<file path="config.mk">
export PLATFORM = ihp-sg13g2
export DESIGN_NAME = uart_tx_buffered
export DESIGN_NICKNAME = d
export VERILOG_FILES = /design/src/rtl/uart_pkg.sv /design/src/rtl/uart_sync_fifo.sv /design/src/rtl/uart_tx_buffered.sv
export SDC_FILE = /design/constraint.sdc
export NUM_CORES = 1
export LEC_CHECK = 0
export BUFFER_PORTS_ARGS = -buffer_cell sg13g2_buf_2
export CORE_ASPECT_RATIO = 1.75
export CORE_UTILIZATION = 55
export CTS_CLUSTER_SIZE = 7
export DETAILED_ROUTE_END_ITERATION = 10
export PLACE_DENSITY = 0.86
export SYNTH_ARGS = -nofsm -noshare
export SYNTH_HDL_FRONTEND = slang
export SYNTH_SLANG_ARGS = --single-unit
export TNS_END_PERCENT = 20
</file>
<file path="constraint.sdc">
create_clock -name clk -period 1.25 [get_ports clk]
set_input_delay 0.1875 -clock clk [delete_from_list [all_inputs] [get_ports clk]]
set_output_delay 0.1875 -clock clk [all_outputs]
set_load 0.01 [all_outputs]
</file>
<file path="src/rtl/uart_pkg.sv">
// Shared definitions for the UART transmit path: state encoding, parity modes, baud divisor.
package uart_pkg;

    typedef enum logic [2:0] {
        ST_IDLE   = 3'd0,
        ST_START  = 3'd1,
        ST_DATA   = 3'd2,
        ST_PARITY = 3'd3,
        ST_STOP   = 3'd4
    } uart_state_t;

    localparam int unsigned PAR_NONE = 0;
    localparam int unsigned PAR_ODD  = 1;
    localparam int unsigned PAR_EVEN = 2;

    function automatic int unsigned clks_per_bit(input int unsigned clk_freq,
                                                 input int unsigned baud_rate);
        return clk_freq / baud_rate;
    endfunction

endpackage

</file>
<file path="src/rtl/uart_sync_fifo.sv">
// Synchronous first-word-fall-through FIFO; full is a flop updated with the count.
module uart_sync_fifo #(
    parameter int unsigned WIDTH = 8,
    parameter int unsigned DEPTH = 16
) (
    input  logic             clk,
    input  logic             rst,
    input  logic             wr_en,
    input  logic [WIDTH-1:0] din,
    output logic             full,
    input  logic             rd_en,
    output logic [WIDTH-1:0] dout,
    output logic             empty
);
    localparam int unsigned AW = $clog2(DEPTH);
    localparam int unsigned CW = AW + 1;

    logic [WIDTH-1:0] mem [DEPTH];
    logic [AW-1:0]    wr_ptr;
    logic [AW-1:0]    rd_ptr;
    logic [CW-1:0]    count;
    logic [CW-1:0]    count_next;
    logic             push;
    logic             pop;

    // Push is gated by the registered full, so a write on a pop edge while full is dropped.
    assign push  = wr_en & ~full;
    assign pop   = rd_en & ~empty;
    assign empty = (count == '0);
    assign dout  = mem[rd_ptr];

    always_comb begin
        count_next = count;
        case ({push, pop})
            2'b10:   count_next = count + CW'(1);
            2'b01:   count_next = count - CW'(1);
            default: count_next = count;
        endcase
    end

    always_ff @(posedge clk) begin
        if (push) mem[wr_ptr] <= din;
    end

    always_ff @(posedge clk) begin
        if (rst) begin
            wr_ptr <= '0;
            rd_ptr <= '0;
            count  <= '0;
            full   <= 1'b0;
        end else begin
            if (push) wr_ptr <= wr_ptr + AW'(1);
            if (pop)  rd_ptr <= rd_ptr + AW'(1);
            count <= count_next;
            full  <= (count_next == CW'(DEPTH));
        end
    end

endmodule

</file>
<file path="src/rtl/uart_tx_buffered.sv">
// UART transmitter fed by a write FIFO; frames are sent back-to-back while words are queued.
module uart_tx_buffered
    import uart_pkg::*;
#(
    parameter int unsigned DATA_WIDTH = 8,
    parameter int unsigned CLK_FREQ   = 50_000_000,
    parameter int unsigned BAUD_RATE  = 9600,
    parameter int unsigned STOP_BITS  = 1,
    parameter int unsigned PARITY     = 0,
    parameter int unsigned MSB_FIRST  = 0,
    parameter int unsigned FIFO_DEPTH = 16
) (
    input  logic                  clk,
    input  logic                  rst,
    input  logic                  wr_en,
    input  logic [DATA_WIDTH-1:0] din,
    output logic                  full,
    output logic                  overflow,
    output logic                  tx,
    output logic                  busy,
    output logic                  tx_done
);
    localparam int unsigned CPB = clks_per_bit(CLK_FREQ, BAUD_RATE);
    localparam int unsigned CW  = (CPB > 1) ? $clog2(CPB) : 1;
    localparam int unsigned BW  = $clog2(DATA_WIDTH + 1);

    uart_state_t           state;
    logic [CW-1:0]         baud_cnt;
    logic [BW-1:0]         bit_cnt;
    logic [DATA_WIDTH-1:0] shreg;
    logic [DATA_WIDTH-1:0] shreg_next;
    logic                  par_bit;
    logic [DATA_WIDTH-1:0] fifo_dout;
    logic                  fifo_empty;
    logic                  bit_end;
    logic                  last_stop;
    logic                  pop;

    function automatic logic head_bit(input logic [DATA_WIDTH-1:0] w);
        return (MSB_FIRST != 0) ? w[DATA_WIDTH-1] : w[0];
    endfunction

    function automatic logic [DATA_WIDTH-1:0] shift_word(input logic [DATA_WIDTH-1:0] w);
        return (MSB_FIRST != 0) ? {w[DATA_WIDTH-2:0], 1'b0} : {1'b0, w[DATA_WIDTH-1:1]};
    endfunction

    uart_sync_fifo #(
        .WIDTH (DATA_WIDTH),
        .DEPTH (FIFO_DEPTH)
    ) u_fifo (
        .clk   (clk),
        .rst   (rst),
        .wr_en (wr_en),
        .din   (din),
        .full  (full),
        .rd_en (pop),
        .dout  (fifo_dout),
        .empty (fifo_empty)
    );

    assign bit_end    = (baud_cnt == CW'(CPB - 1));
    assign last_stop  = (state == ST_STOP) && bit_end && (bit_cnt == BW'(STOP_BITS - 1));
    assign pop        = ~fifo_empty && ((state == ST_IDLE) || last_stop);
    assign shreg_next = shift_word(shreg);

    always_ff @(posedge clk) begin
        if (rst) begin
            state    <= ST_IDLE;
            baud_cnt <= '0;
            bit_cnt  <= '0;
            shreg    <= '0;
            par_bit  <= 1'b0;
            tx       <= 1'b1;
            busy     <= 1'b0;
            tx_done  <= 1'b0;
            overflow <= 1'b0;
        end else begin
            tx_done  <= 1'b0;
            overflow <= wr_en & full;
            if (state != ST_IDLE) baud_cnt <= bit_end ? '0 : baud_cnt + CW'(1);

            case (state)
                ST_IDLE: ;
                ST_START: begin
                    if (bit_end) begin
                        state   <= ST_DATA;
                        bit_cnt <= '0;
                        tx      <= head_bit(shreg);
                    end
                end
                ST_DATA: begin
                    if (bit_end) begin
                        if (bit_cnt == BW'(DATA_WIDTH - 1)) begin
                            bit_cnt <= '0;
                            if (PARITY != PAR_NONE) begin
                                state <= ST_PARITY;
                                tx    <= par_bit;
                            end else begin
                                state <= ST_STOP;
                                tx    <= 1'b1;
                            end
                        end else begin
                            bit_cnt <= bit_cnt + BW'(1);
                            shreg   <= shreg_next;
                            tx      <= head_bit(shreg_next);
                        end
                    end
                end
                ST_PARITY: begin
                    if (bit_end) begin
                        state   <= ST_STOP;
                        bit_cnt <= '0;
                        tx      <= 1'b1;
                    end
                end
                ST_STOP: begin
                    if (bit_end) begin
                        if (last_stop) begin
                            tx_done <= 1'b1;
                            state   <= ST_IDLE;
                            busy    <= 1'b0;
                            tx      <= 1'b1;
                        end else begin
                            bit_cnt <= bit_cnt + BW'(1);
                        end
                    end
                end
                default: state <= ST_IDLE;
            endcase

            // A pop starts the next frame and overrides the return to idle above.
            if (pop) begin
                state    <= ST_START;
                shreg    <= fifo_dout;
                par_bit  <= (PARITY == PAR_ODD) ? ~(^fifo_dout) : (^fifo_dout);
                tx       <= 1'b0;
                busy     <= 1'b1;
                baud_cnt <= '0;
                bit_cnt  <= '0;
            end
        end
    end

endmodule
</file>
<file path="ihp-sg13g2_excerpts/config.mk">
# Excerpt of ihp-sg13g2/config.mk
# A value set with ?= is a default, which the design's own settings replace.
export DONT_USE_CELLS += \
sg13g2_lgcp_1 \
sg13g2_sighold \
sg13g2_slgcp_1 \
sg13g2_dfrbp_2
export IO_PLACER_V ?= Metal2
export IO_PLACER_H ?= Metal3
export MIN_ROUTING_LAYER    ?= Metal2
export MAX_ROUTING_LAYER    ?= Metal5
</file>
<file path="ihp-sg13g2_excerpts/tech.lef">
# Excerpt of ihp-sg13g2/lef/sg13g2_tech.lef
LAYER Metal1
  TYPE ROUTING ;
  DIRECTION HORIZONTAL ;
  PITCH 0.42 ;
  WIDTH 0.16 ;
END Metal1
LAYER Metal2
  TYPE ROUTING ;
  DIRECTION VERTICAL ;
  PITCH 0.48 ;
  WIDTH 0.20 ;
END Metal2
LAYER Metal3
  TYPE ROUTING ;
  DIRECTION HORIZONTAL ;
  PITCH 0.42 ;
  WIDTH 0.20 ;
END Metal3
LAYER Metal4
  TYPE ROUTING ;
  DIRECTION VERTICAL ;
  PITCH 0.48 ;
  WIDTH 0.20 ;
END Metal4
LAYER Metal5
  TYPE ROUTING ;
  DIRECTION HORIZONTAL ;
  PITCH 0.42 ;
  WIDTH 0.20 ;
END Metal5
# Excerpt of ihp-sg13g2/lef/sg13g2_stdcell.lef
SITE CoreSite
  CLASS CORE ;
  SIZE 0.48 BY 3.78 ;
END CoreSite
</file>
<file path="ihp-sg13g2_excerpts/setRC.tcl">
# Excerpt of ihp-sg13g2/setRC.tcl
# kohm/um and pF/um, for estimates until the routed wires are extracted.
set_layer_rc -layer Metal2 -resistance 2.53519E-03 -capacitance 1.69121E-04
set_layer_rc -layer Metal3 -resistance 1.54329E-03 -capacitance 1.82832E-04
set_layer_rc -layer Metal4 -resistance 6.31424E-04 -capacitance 1.66454E-04
set_layer_rc -layer Metal5 -resistance 6.84051E-04 -capacitance 8.57431E-05
set_wire_rc -signal -resistance 2.07259E-03 -capacitance 1.73072E-04
set_wire_rc -clock -resistance 2.48603E-03 -capacitance 1.44812E-04
</file>
<file path="ihp-sg13g2_excerpts/cells.lib">
/* Parts of the Liberty data used for synthesis and timing (excerpt, values as in the source).
   Cells: for some kinds of gate, the type with the most total area after synthesis (run 1). It also
   covers part of the worst setup path after layout (run 1). Some of that path's arcs have their
   delay table, in full. Of an arc's conditions, only those that set its delay on the path are kept.
   Further tables are examples, with their first few index points only. Everything else is left out.
   */
/* ihp-sg13g2/lib/sg13g2_stdcell_typ_1p20V_25C.lib */
library (sg13g2_stdcell_typ_1p20V_25C) {
  delay_model : table_lookup;
  capacitive_load_unit (1,pf);
  leakage_power_unit : "1pW";
  time_unit : "1ns";
  voltage_unit : "1V";
  nom_temperature : 25;
  nom_voltage : 1.2;
  operating_conditions (sg13g2_stdcell_typ_1p20V_25C) {
    process : 1;
    temperature : 25;
    voltage : 1.2;
  }
  lu_table_template (TIMING_DELAY_7x7ds1) {
    variable_1 : input_net_transition;
    variable_2 : total_output_net_capacitance;
  }
  power_lut_template (passive_POWER_7x1ds1) {
    variable_1 : input_transition_time;
  }
  cell (sg13g2_a22oi_1) {
    area : 10.8486;
    pin (Y) {
      direction : "output";
      function : "!((A1*A2)+(B1*B2))";
      timing () {
        related_pin : "A1";
        timing_sense : negative_unate;
        timing_type : combinational;
        when : "(A2 * B1)";
        cell_rise (TIMING_DELAY_7x7ds1) {
          index_1 ("0.0186, 0.0966, 0.174, 0.3294, 0.6408, 1.263, 2.5074");
          index_2 ("0.001, 0.0234, 0.039, 0.0648, 0.108, 0.18, 0.3");
          values ( \
            "0.0540753, 0.18555, 0.275741, 0.42466, 0.673304, 1.08868, 1.77972", \
            "0.082028, 0.218856, 0.30942, 0.458536, 0.708053, 1.12288, 1.8149", \
            "0.0986505, 0.246579, 0.337953, 0.48735, 0.737021, 1.15301, 1.84438", \
            "0.11957, 0.295256, 0.392474, 0.545019, 0.79541, 1.21098, 1.90293", \
            "0.143134, 0.372397, 0.485575, 0.65223, 0.911946, 1.33081, 2.02332", \
            "0.166266, 0.481339, 0.623826, 0.822824, 1.11447, 1.55669, 2.25885", \
            "0.194289, 0.6241, 0.817698, 1.07641, 1.43095, 1.94219, 2.70033" \
          );
        }
      }
    }
    pin (A1) {
      direction : "input";
      capacitance : 0.00310361;
    }
    pin (A2) {
      direction : "input";
      capacitance : 0.00309569;
    }
    pin (B1) {
      direction : "input";
      capacitance : 0.00303787;
    }
    pin (B2) {
      direction : "input";
      capacitance : 0.00301539;
    }
  }
  cell (sg13g2_and3_2) {
    area : 12.7008;
    pin (X) {
      direction : "output";
      function : "(A*B*C)";
      timing () {
        related_pin : "A";
        timing_sense : positive_unate;
        timing_type : combinational;
        cell_rise (TIMING_DELAY_7x7ds1) {
          index_1 ("0.0186, 0.0966, 0.174, 0.3294, 0.6408, 1.263, 2.5074");
          index_2 ("0.001, 0.0468, 0.078, 0.1296, 0.216, 0.36, 0.6");
          values ( \
            "0.112059, 0.200639, 0.246412, 0.319318, 0.439846, 0.640213, 0.973337", \
            "0.146686, 0.235933, 0.281374, 0.354278, 0.474819, 0.675016, 1.0095", \
            "0.174149, 0.264959, 0.310535, 0.383487, 0.504246, 0.704452, 1.03868", \
            "0.216116, 0.310675, 0.356598, 0.429136, 0.549971, 0.750196, 1.08408", \
            "0.27672, 0.378962, 0.424422, 0.496783, 0.616523, 0.815565, 1.14877", \
            "0.358512, 0.476624, 0.524906, 0.5966, 0.716729, 0.914804, 1.24701", \
            "0.473982, 0.614811, 0.668613, 0.74054, 0.859876, 1.05875, 1.39216" \
          );
        }
      }
    }
    pin (A) {
      direction : "input";
      capacitance : 0.00255446;
    }
    pin (B) {
      direction : "input";
      capacitance : 0.00252396;
    }
    pin (C) {
      direction : "input";
      capacitance : 0.00252784;
    }
  }
  cell (sg13g2_buf_1) {
    area : 7.2576;
    cell_leakage_power : 110.317;
    pin (X) {
      direction : "output";
      function : "A";
    }
    pin (A) {
      direction : "input";
      capacitance : 0.00226339;
    }
  }
  cell (sg13g2_dfrbpq_1) {
    area : 48.9888;
    cell_leakage_power : 510.516;
    pin (Q) {
      direction : "output";
      function : "IQ";
    }
    pin (CLK) {
      direction : "input";
      capacitance : 0.00276968;
      internal_power () {
        rise_power (passive_POWER_7x1ds1) {
          index_1 ("0.0186, 0.0966");
          values ( \
            "0.0110468, 0.0106605" \
          );
        }
      }
    }
    pin (D) {
      direction : "input";
      capacitance : 0.00141962;
    }
    pin (RESET_B) {
      direction : "input";
      capacitance : 0.00508666;
    }
    ff (IQ,IQN) {
      clear : "RESET_B'";
      clocked_on : "CLK";
      next_state : "D";
    }
  }
  cell (sg13g2_dfrbpq_2) {
    area : 50.8032;
    pin (Q) {
      direction : "output";
      function : "IQ";
      timing () {
        related_pin : "CLK";
        timing_sense : non_unate;
        timing_type : rising_edge;
        cell_fall (TIMING_DELAY_7x7ds1) {
          index_1 ("0.0186, 0.0966, 0.174, 0.3294, 0.6408, 1.263, 2.5074");
          index_2 ("0.001, 0.0468, 0.078, 0.1296, 0.216, 0.36, 0.6");
          values ( \
            "0.166796, 0.229169, 0.264228, 0.321604, 0.417295, 0.576601, 0.841756", \
            "0.204373, 0.266674, 0.301771, 0.359087, 0.454836, 0.614001, 0.879566", \
            "0.229688, 0.291984, 0.327085, 0.384473, 0.480137, 0.639458, 0.904642", \
            "0.266348, 0.328652, 0.363775, 0.42114, 0.516847, 0.676008, 0.941281", \
            "0.317347, 0.379652, 0.414753, 0.472102, 0.567793, 0.727, 0.992259", \
            "0.386113, 0.448498, 0.483598, 0.540978, 0.636648, 0.795895, 1.06114", \
            "0.47277, 0.535037, 0.570129, 0.627507, 0.723248, 0.882508, 1.14765" \
          );
        }
      }
    }
    pin (CLK) {
      direction : "input";
      capacitance : 0.00277906;
    }
    pin (D) {
      direction : "input";
      capacitance : 0.00142328;
    }
    pin (RESET_B) {
      direction : "input";
      capacitance : 0.00513072;
    }
    ff (IQ,IQN) {
      clear : "RESET_B'";
      clocked_on : "CLK";
      next_state : "D";
    }
  }
  cell (sg13g2_mux2_1) {
    area : 18.144;
    cell_leakage_power : 246.339;
    pin (X) {
      direction : "output";
      function : "(!S*A0)+(S*A1)";
    }
    pin (A0) {
      direction : "input";
      capacitance : 0.00278055;
    }
    pin (A1) {
      direction : "input";
      capacitance : 0.00288461;
    }
    pin (S) {
      direction : "input";
      capacitance : 0.00505031;
    }
  }
  cell (sg13g2_nor2_1) {
    area : 7.2576;
    cell_leakage_power : 82.9235;
    pin (Y) {
      direction : "output";
      function : "!(A+B)";
    }
    pin (A) {
      direction : "input";
      capacitance : 0.00304068;
    }
    pin (B) {
      direction : "input";
      capacitance : 0.00291906;
    }
  }
}
</file>
# == The excerpt's cells in the synthesized netlist (run 1) ==
# synth_cell_usage
lib_cell,n,area_um2
dfrbpq_1,178,8720.0
mux2_1,144,2612.7
nor2_1,60,435.5
buf_1,49,355.6
a22oi_1,3,32.5
and3_2,1,12.7
types not in the excerpt (31),245,3380.2
all cells,680,15549.3

# == Slew, load and delay along the final worst setup path (run 1) ==
# Extracted parasitics: loads include the wires, and delays are computed at the effective capacitance, not at the whole load.
# layout_launch
path_type,flip-flop to flip-flop
launch_clk_at_ns,0.3660
# layout_arcs
lib_cell,arc,edges,wire_delay_in_ns,input_transition_ns,load_cap_pF,arc_delay_ns,out_arrival_ns
dfrbpq_2,CLK -> Q,rise -> fall,0.0000,0.0265,0.0131,0.1870,0.5530
nor4_2,A -> Y,fall -> rise,0.0002,0.0333,0.0091,0.1645,0.7177
and3_2,A -> X,rise -> rise,0.0001,0.1352,0.0166,0.1909,0.9088
nand4_1,D -> Y,rise -> fall,0.0002,0.0600,0.0059,0.1362,1.0451
buf_2,A -> X,fall -> fall,0.0001,0.1179,0.0228,0.1339,1.1791
buf_1,A -> X,fall -> fall,0.0003,0.0489,0.0084,0.0839,1.2632
a22oi_1,A1 -> Y,fall -> rise,0.0001,0.0357,0.0168,0.1533,1.4167
nor4_2,C -> Y,rise -> fall,0.0002,0.1757,0.0063,0.0834,1.5003
mux2_1,A1 -> X,fall -> fall,0.0001,0.0618,0.0028,0.1206,1.6210
# layout_path_end
t_arrival_ns,1.6210
required_ns,1.5009
setup_slack_ns,-0.1201

==> metrics.txt, run 1 <==
status finished with violations; failing checks max-fanout violations, negative setup slack; Largest delay share family, worst path simple AND/OR/NAND/NOR gates; hold slack 0.0278 ns; Mapped Area 15500 sq um; Final Skew 0.0106 ns; Flop pwr share 50.0%; register area 8730 sq um; worst r2r src bit_cnt[3]; Final Hold Fails 0; RSZ-0062 raised after global routing yes; Via Count 6262; Final Setup Violations 42; CP endpoint kind flip-flop; slew margin rel. 88.9%; Worst EP required 1.50 ns; fraction of layout cells with a size suffix above 1 15.8%; GPL Wtd Cong 0.450; launch point of the critical path bit_cnt[3]; Pwr Total 18800 uW; first-pass GRT wire length 44000 microns; Metal4 WL post-DR 2080 microns; total leakage power 0.666 uW; max-fanout violation count 1; core area 27800 sq um; Netlist cell types 37; starting DRC count in detailed routing 406; Slew @ Worst Pin 0.278 ns; WP depth 8; CTS Buffer Depth 3; initial antenna violation count 0; Clock Power Share 30.5%; Metal2 wire length 17500 microns; fmax 0.730 GHz; peak supply drop 18200 uV; Via density 6.17; mean routed wirelength per cell 29.2 microns; Internal Power 14800 uW; post-detail-place hpwl 18800 microns; Power Density 952 nW/um^2; Ant. Diodes 0; Critical Path Slowest Stage Cell dfrbpq_2; NetSw 4010 uW; DRT Pass-1 Iters 5; final wirelength 29600 microns; nets 1014; critical path peak fanout 4; Metal3 WL post-DR 9980 microns; die area 41700 sq um; Final Util 71.2%; Critical Path Most Common Cell nor4_2; Final Max Tran Viols 0; Clk pin slew, worst setup/hold paths 0.03 ns; row count 58; Worst Hold Class primary input to flip-flop; Tap Cells 0; worst slack, placed -0.115 ns; global route total overflow 0; vias in the first global route 6144; crit path DAT 1.62 ns; filler instances 1087; area of the multi-input gates 6380 sq um; clk root buf buf_8; H-tree depth 5; antenna viol nets, final 0; Clk Latency, worst-skew pair 0.37 ns; Starting Density 56.0%; CTS buffer count 49; combinational share of power 19.6%; top routing layer in use Metal5; Chip Width 162 microns; final worst slack -0.120 ns; Syn Area/Cell 22.9 sq um; Yosys warnings 1; R2R depth 8; top-level port count 16; flop2flop setup slack -0.12 ns; register area share after synthesis 56.1%; synthesis-to-finish area growth 27.2%; Max Cap Violations 0; Post-Syn Instances 680; count of input and output buffers 15; largest net degree at the start of global routing 17; RR Endpoint u_fifo.full; CTS tree built; die height 257 microns; ys flop type dfrbpq_1; worst stage delay on the critical path 0.19 ns; # clock sinks 178; drt drc 0; critical path cell sequence nor4_2, and3_2, nand4_1, buf_2, buf_1, a22oi_1, nor4_2, mux2_1; Critical Path End u_fifo.full; overall routing resource usage 9.37%; synthesized flop and latch total 178; Post-Route Setup TNS -2.30 ns; startpoint types flip-flop; Final period util 110%; worst path bufs/invs 2; Setup CP Type flip-flop to flip-flop; Switching Fraction 21.3%; min Tclk post-route 1.37 ns
==> final cells by class <==
class,count,area share [%]
Clock buffer,49,7.61
Clock inverter,14,0.385
Inverter,11,0.312
Multi-Input combinational cell,427,32.2
Sequential cell,178,44.1
Tie cell,178,6.53
Timing Repair Buffer,158,8.78
==> through the flow <==
| stage | instances | area (sq um) |
|---|---|---|
| global route | 1015 | 19800 |
| global placement | 933 | 17800 |
| floorplan | 857 | 16800 |
| detailed placement | 933 | 17800 |
| CTS | 1001 | 19500 |
| finish | 1015 | 19800 |
==> power by group through the flow <==
stage	clock network, uW	registers, uW	logic (uW)
after global placement	0	9410	3050
after detailed placement	0	9440	3140
after global routing	6010	9470	3970
after floorplan	0	9290	2320
after CTS	5760	9400	3290
final	5740	9410	3690
==> logic make-up after synthesis <==
group                  share of synthesized area (%)
multiplexers                                    25.0
XOR/XNOR                                        1.59
other                                         0.0467
buffers and inverters                           3.76
AND/OR/NAND/NOR                                 9.88
AO/OA/AOI/OAI                                   3.63
flip-flops                                      56.1
==> cells in the mapped netlist (3+ instances only) <==
cell | count | area share [%]
buf_1 | 49 | 2.3
or2_1 | 6 | 0.35
nor4_1 | 4 | 0.28
and2_1 | 4 | 0.23
a21oi_1 | 28 | 1.6
nor3_1 | 7 | 0.41
and4_1 | 5 | 0.47
nand2b_1 | 16 | 0.93
xor2_1 | 7 | 0.65
o21ai_1 | 22 | 1.3
buf_2 | 10 | 0.58
nor2_1 | 60 | 2.8
mux4_1 | 33 | 8.1
inv_1 | 10 | 0.35
nand4_1 | 4 | 0.28
nor4_2 | 4 | 0.56
nor2b_1 | 12 | 0.70
mux2_1 | 144 | 17
a22oi_1 | 3 | 0.21
a21o_1 | 5 | 0.41
dfrbpq_1 | 178 | 56
nand3_1 | 10 | 0.58
nand2_1 | 30 | 1.4
xnor2_1 | 10 | 0.93
or3_1 | 4 | 0.33
==> state kept, by name (all words and copies together), names as in the netlist, 3 cells and up, named ones only <==
register,count
baud_cnt,13
u_fifo.wr_ptr,4
u_fifo.rd_ptr,4
bit_cnt,4
u_fifo.count,5
shreg,8
u_fifo.mem,128
state,3
==> worst min path at each step <==
stage                                   end  slack, ns  cells after the start   startpoint
after floorplan                    overflow       0.27                      2        wr_en
after global placement             overflow       0.28                      2  u_fifo.full
after detailed placement           overflow       0.29                      2  u_fifo.full
after CTS                  u_fifo.mem[8][3]      0.008                      2       din[3]
after global routing      u_fifo.mem[12][3]     0.0005                      2       din[3]
final                     u_fifo.mem[13][2]       0.03                      2       din[2]
==> metal layers <==
layer	vias up	track usage, %
Metal1	3065	-
Metal2	2911	27.5
Metal3	282	11.5
Metal4	4	0.441
Metal5	-	0
==> cells in the final DEF, fill, tap and decap left out, types with 6 or more instances in the layout <==
cell type and count:
o21ai_1 22, tiehi 178, nor4_2 7, nor2b_1 9
a21oi_1 24, dfrbpq_2 6, nand3_1 10, xor2_1 7
mux2_1 144, nand2b_1 15, nand2_2 6, nor2_2 12
buf_2 33, buf_8 57, nand2_1 25, buf_16 18
xnor2_1 10, inv_1 24, buf_1 91, buf_4 6
dfrbpq_1 172, nor3_1 6, mux4_1 33, nor2_1 49
==> timing repair <==
item	4_1_cts	5_1_grt
setup endpoints to repair	90	84
hold endpoints to repair	1	1
pin swaps	8	23
setup buffers	4	14
gates resized for setup	10	41
hold buffers	1	1
Note: power is estimated with default switching activity, not from simulation.
==> run 2: changes to the inputs <==
--- a/config.mk
+++ b/config.mk
@@ -11,6 +11,7 @@
 export CTS_CLUSTER_SIZE = 7
 export DETAILED_ROUTE_END_ITERATION = 10
 export PLACE_DENSITY = 0.86
+export RECOVER_POWER = 100
 export SYNTH_ARGS = -nofsm -noshare
 export SYNTH_HDL_FRONTEND = slang
 export SYNTH_SLANG_ARGS = --single-unit
==> metrics.txt, run 2 (synthesis results as in run 1) <==
status finished with violations; failing checks max-fanout violations, negative setup slack; H-tree depth 5; commonest non-fill, non-tap cell in the layout tiehi; max FFs per register 128; Tap Cells 0; largest net degree at the start of global routing 17; Setup CP Type flip-flop to flip-flop; CTS Buffer Depth 3; Slew @ Worst Pin 0.270 ns; first-pass GRT wire length 44000 microns; vias in the first global route 6144; Starting Density 56.0%; slew margin rel. 89.2%; CP endpoint kind flip-flop; Worst EP required 1.50 ns; clk root buf buf_8; CTS tree built; row count 58; commonest non-fill, non-tap cells in the layout tiehi (178), dfrbpq_1 (172), mux2_1 (144); critical path peak fanout 4; count of input and output buffers 15; Clk pin slew, worst setup/hold paths 0.03 ns; Final Setup Violations 41; synthesis-to-finish area growth 26.5%; RSZ-0062 raised after global routing yes; Hold Path Sink u_fifo.mem[13][2]; final worst slack -0.120 ns; overall routing resource usage 9.37%; Chip Width 162 microns; drt drc 0; top-level port count 16; die height 257 microns; R2R depth 8; Non-Filler Instances 1015; antenna viol nets, final 0; Max Cap Violations 0; DP Area 17800 sq um; nets 1014; critical path cell sequence nor4_2, and3_2, nand4_1, buf_2, buf_1, a22oi_1, nor4_2, mux2_1; post-detail-place hpwl 18800 microns; Critical Path Most Common Cell nor4_2; Final Hold Fails 0; core area 27800 sq um; fraction of layout cells with a size suffix above 1 14.7%; starting DRC count in detailed routing 412; GPL Wtd Cong 0.450; HP Start din[2]; mean routed wirelength per cell 29.2 microns; RR Endpoint u_fifo.full; final wirelength 29600 microns; Worst Hold Class primary input to flip-flop; Final Cell Area 19700 sq um; worst r2r src bit_cnt[3]; Final Max Tran Viols 0; global route total overflow 0; worst path bufs/invs 2; startpoint types flip-flop; Final period util 110%; min Tclk post-route 1.37 ns; peak supply drop 18200 uV; hold depth 2; max-fanout violation count 1; flop2flop setup slack -0.12 ns; Reg with most FFs u_fifo.mem; Ant. Diodes 0; crit path DAT 1.62 ns; initial antenna violation count 0; Final Skew 0.00938 ns; Power Density 957 nW/um^2; total leakage power 0.667 uW; CTS buffer count 49; Via Count 6243; worst stage delay on the critical path 0.19 ns; die area 41700 sq um; Pwr Total 18800 uW; DRT Pass-1 Iters 4; biggest regs u_fifo.mem (128), baud_cnt (13), shreg (8); Largest delay share family, worst path simple AND/OR/NAND/NOR gates; # clock sinks 178; Clk Latency, worst-skew pair 0.37 ns; Critical Path Slowest Stage Cell dfrbpq_2; fmax 0.730 GHz; Via density 6.15; placed cells 933
[run 2: per-stage QoR]
| step | TNS (ns) | utilization, % | hold slack (ns) | setup slack (ns) |
|---|---|---|---|---|
| after CTS | -0.861 | 70.0 | 0.00845 | -0.0695 |
| final | -2.31 | 70.8 | 0.0262 | -0.120 |
| after detailed placement | -5.51 | 64.0 | 0.292 | -0.115 |
| after global routing | -6.79 | 70.8 | 0.000524 | -0.202 |
| after global placement | -2.36 | 64.0 | 0.283 | -0.0737 |
| after floorplan | -0.0660 | - | 0.270 | -0.0310 |
[run 2: worst max-delay path by stage]
stage           startpoint              end  slack [ns]  cells past startpoint
2_1_floorplan   bit_cnt[0]      u_fifo.full       -0.03                      8
3_3_place_gp         wr_en      u_fifo.full       -0.07                      8
3_5_place_dp         wr_en      u_fifo.full       -0.12                      8
4_1_cts        baud_cnt[1]  u_fifo.count[4]       -0.07                      7
5_1_grt        baud_cnt[0]      u_fifo.full       -0.20                      8
6_report        bit_cnt[3]      u_fifo.full       -0.12                      8
[run 2: report_power, final]
part | switching [uW] | internal [uW]
combinational | 1710 | 1960
sequential | 398 | 9010
clock | 1910 | 3830
total | 4020 | 14800
[run 2: routing by layer]
metal | part of all wire [%] | wire (microns) | global-route usage [%]
Metal2 | 60 | 17900 | 27.5
Metal4 | 5.8 | 1720 | 0.441
Metal3 | 34 | 9980 | 11.5
Metal5 | 0.084 | 25 | 0
[run 2: what timing repair did]
item / 4_1_cts / 5_1_grt
gates resized for setup: 10 / 41
setup endpoints to repair: 90 / 84
hold buffers: 1 / 1
hold endpoints to repair: 1 / 1
pin swaps: 8 / 23
setup buffers: 4 / 14
[run 2: area by class of cell]
cell class | instances | area, sq um
Clock inverter | 14 | 76.2
Clock buffer | 49 | 1500
Inverter | 11 | 61.7
Timing Repair Buffer | 158 | 1640
Multi-Input combinational cell | 427 | 6370
Tie cell | 178 | 1290
Fill cell | 1107 | 8100
Sequential cell | 178 | 8730
==> run 3: changes to the inputs <==
--- a/config.mk
+++ b/config.mk
@@ -5,6 +5,7 @@
 export SDC_FILE = /design/constraint.sdc
 export NUM_CORES = 1
 export LEC_CHECK = 0
+export ABC_CLOCK_PERIOD_IN_PS = 1250
 export BUFFER_PORTS_ARGS = -buffer_cell sg13g2_buf_2
 export CORE_ASPECT_RATIO = 1.75
 export CORE_UTILIZATION = 55
@@ -14,5 +15,6 @@
 export RECOVER_POWER = 100
 export SYNTH_ARGS = -nofsm -noshare
 export SYNTH_HDL_FRONTEND = slang
+export SYNTH_HIERARCHICAL = 1
 export SYNTH_SLANG_ARGS = --single-unit
 export TNS_END_PERCENT = 20
==> metrics.txt, run 3 <==
Worst EP required 1.50 ns; XOR/XNOR Fraction of Synth Area 1.68%; CP endpoint kind flip-flop; Max Cap Violations 0; fraction of layout cells with a size suffix above 1 13.0%; slew margin rel. 89.5%; largest family of logic cells by synthesized area multiplexers; commonest non-fill, non-tap cell in the layout tiehi; max FFs per register 128; top post-synthesis cells by count dfrbpq_1 (178), mux2_1 (138), nor2_1 (51); first-pass GRT wire length 42500 microns; row count 58; top routing layer in use Metal5; Setup CP Type flip-flop to flip-flop; peak supply drop 14000 uV; critical path cell sequence nor4_2, nor2b_2, nand3_1, a21o_2, inv_4, nor2b_2, nand4_1, buf_1, a21oi_2, nor3_2; die height 257 microns; core area 27800 sq um; Syn Area/Cell 23.3 sq um; fmax 0.670 GHz; total leakage power 0.689 uW; Metal3 WL post-DR 9340 microns; Final period util 119%; commonest non-fill, non-tap cells in the layout tiehi (178), dfrbpq_1 (175), mux2_1 (138); clk root buf buf_8; Final Max Tran Viols 0; post-synthesis mux area share 24.0%; global route total overflow 0; Power Density 871 nW/um^2; Starting Density 55.9%; CTS buffer count 49; Critical Path Most Common Cell nor2b_2; Clk pin slew, worst setup/hold paths 0.03 ns; Mapped Area 15500 sq um; status finished with violations; post-synthesis simple-gate area fraction 10.2%; Compound-Gate Fraction of Synth Area 3.37%; Tap Cells 0; drt drc 0; max-fanout violation count 1; DRT Pass-1 Iters 4; filler instances 1154; Yosys warnings 4; starting DRC count in detailed routing 418; final wirelength 27200 microns; Final Skew 0.0112 ns; ys flop type dfrbpq_1; mean routed wirelength per cell 27.9 microns; biggest regs u_fifo/mem (128), baud_cnt (13), shreg (8); register area share after synthesis 56.1%; failing checks max-fanout violations, negative setup slack; vias in the first global route 6120; most frequent cell after synthesis dfrbpq_1; nets 977; Metal2 wire length 16300 microns; worst path bufs/invs 2; Largest delay share family, worst path simple AND/OR/NAND/NOR gates; Reg with most FFs u_fifo/mem; Via density 6.01; post-detail-place hpwl 18400 microns; # clock sinks 178; Netlist cell types 37; Ant. Diodes 0; synthesized flop and latch total 178; Pwr Total 16700 uW; Post-Syn Instances 666; Metal4 WL post-DR 1580 microns; top post-synthesis cells by area dfrbpq_1 (56%), mux2_1 (16%), mux4_1 (7.8%), nor2_1 (2.4%), buf_4 (1.7%); Via Count 5876; Final Setup Violations 30; H-tree depth 5; Chip Width 162 microns; min Tclk post-route 1.49 ns; largest net degree at the start of global routing 17; CTS Buffer Depth 3; RSZ-0062 raised after global routing yes; die area 41700 sq um; count of input and output buffers 15; critical path peak fanout 6; startpoint types flip-flop; initial antenna violation count 0; worst stage delay on the critical path 0.19 ns; Worst Hold Class primary input to flip-flop; overall routing resource usage 9.05%; crit path DAT 1.74 ns; area share of the largest cell type after synthesis 56.1%; GPL Wtd Cong 0.451; Slew @ Worst Pin 0.262 ns; Clk Latency, worst-skew pair 0.37 ns; Final Hold Fails 0; Critical Path Slowest Stage Cell dfrbpq_2; CTS tree built; synthesis-to-finish area growth 23.0%; Synth area leader dfrbpq_1; worst slack, placed -0.214 ns; hold slack 0.0403 ns; final worst slack -0.242 ns; antenna viol nets, final 0; top-level port count 16
[run 3: path summary, 6_finish.rpt]
kind / start / to / slack (ns) / cells past startpoint
worst max-delay path: baud_cnt[7] / u_fifo/count[3] / -0.24 / 10
worst max register to register: baud_cnt[7] / u_fifo/count[3] / -0.24 / 10
worst min register to register: u_fifo/mem[4][0] / u_fifo/mem[4][0] / 0.31 / 1
worst min-delay path: din[3] / u_fifo/mem[10][3] / 0.04 / 2
[run 3: where the power goes]
| group | switching [uW] | internal (uW) |
|---|---|---|
| Sequential | 224 | 8430 |
| Clock | 1850 | 3830 |
| Combinational | 1130 | 1190 |
[run 3: timing repair]
action	4_1_cts	5_1_grt
setup buffers	3	2
endpoints found under the setup margin	36	47
gates resized for setup	10	12
pin swaps	7	5
hold buffers	3	1
hold endpoints to repair	2	1
[run 3: through the flow]
step	instances	utilization, %	instance area [sq um]	setup TNS, ns
6_report	978	68.8	19100	-3.46
5_1_grt	978	68.8	19100	-7.93
4_1_cts	975	69.1	19200	-3.96
3_5_place_dp	906	63.0	17500	-3.23
3_3_place_gp	906	63.0	17500	-2.18
2_1_floorplan	842	-	16800	-0.944
[run 3: kinds of logic (layout without fill, tap and decap cells)]
kind of cell / count (synthesis) / count (layout)
buf+inv: 75 / 211
simple gates: 171 / 171
other cells: 2 / 178
flops: 178 / 178
mux: 170 / 170
compound gates: 52 / 52
xor+xnor: 18 / 18
[run 3: per-layer routing]
layer | up-vias | GRT usage (%)
Metal1 | 2981 | -
Metal2 | 2701 | 26.2
Metal3 | 192 | 11.3
Metal4 | 2 | 0.495
Metal5 | - | 0
[run 3: worst reg2reg max path: stages, from the launching register on]
cell	delay, ns
dfrbpq_2	0.19
nor4_2	0.15
nor2b_2	0.15
nand3_1	0.14
a21o_2	0.18
inv_4	0.04
nor2b_2	0.13
nand4_1	0.15
buf_1	0.12
a21oi_2	0.07
nor3_2	0.05
[run 3: cell type report]
class / instances / area, sq um / area share (%)
Clock buffer: 49 / 1500 / 7.87
Clock inverter: 14 / 76.2 / 0.399
Inverter: 15 / 90.7 / 0.475
Multi-Input combinational cell: 411 / 6140 / 32.1
Sequential cell: 178 / 8730 / 45.7
Tie cell: 178 / 1290 / 6.76
Timing Repair Buffer: 133 / 1290 / 6.73
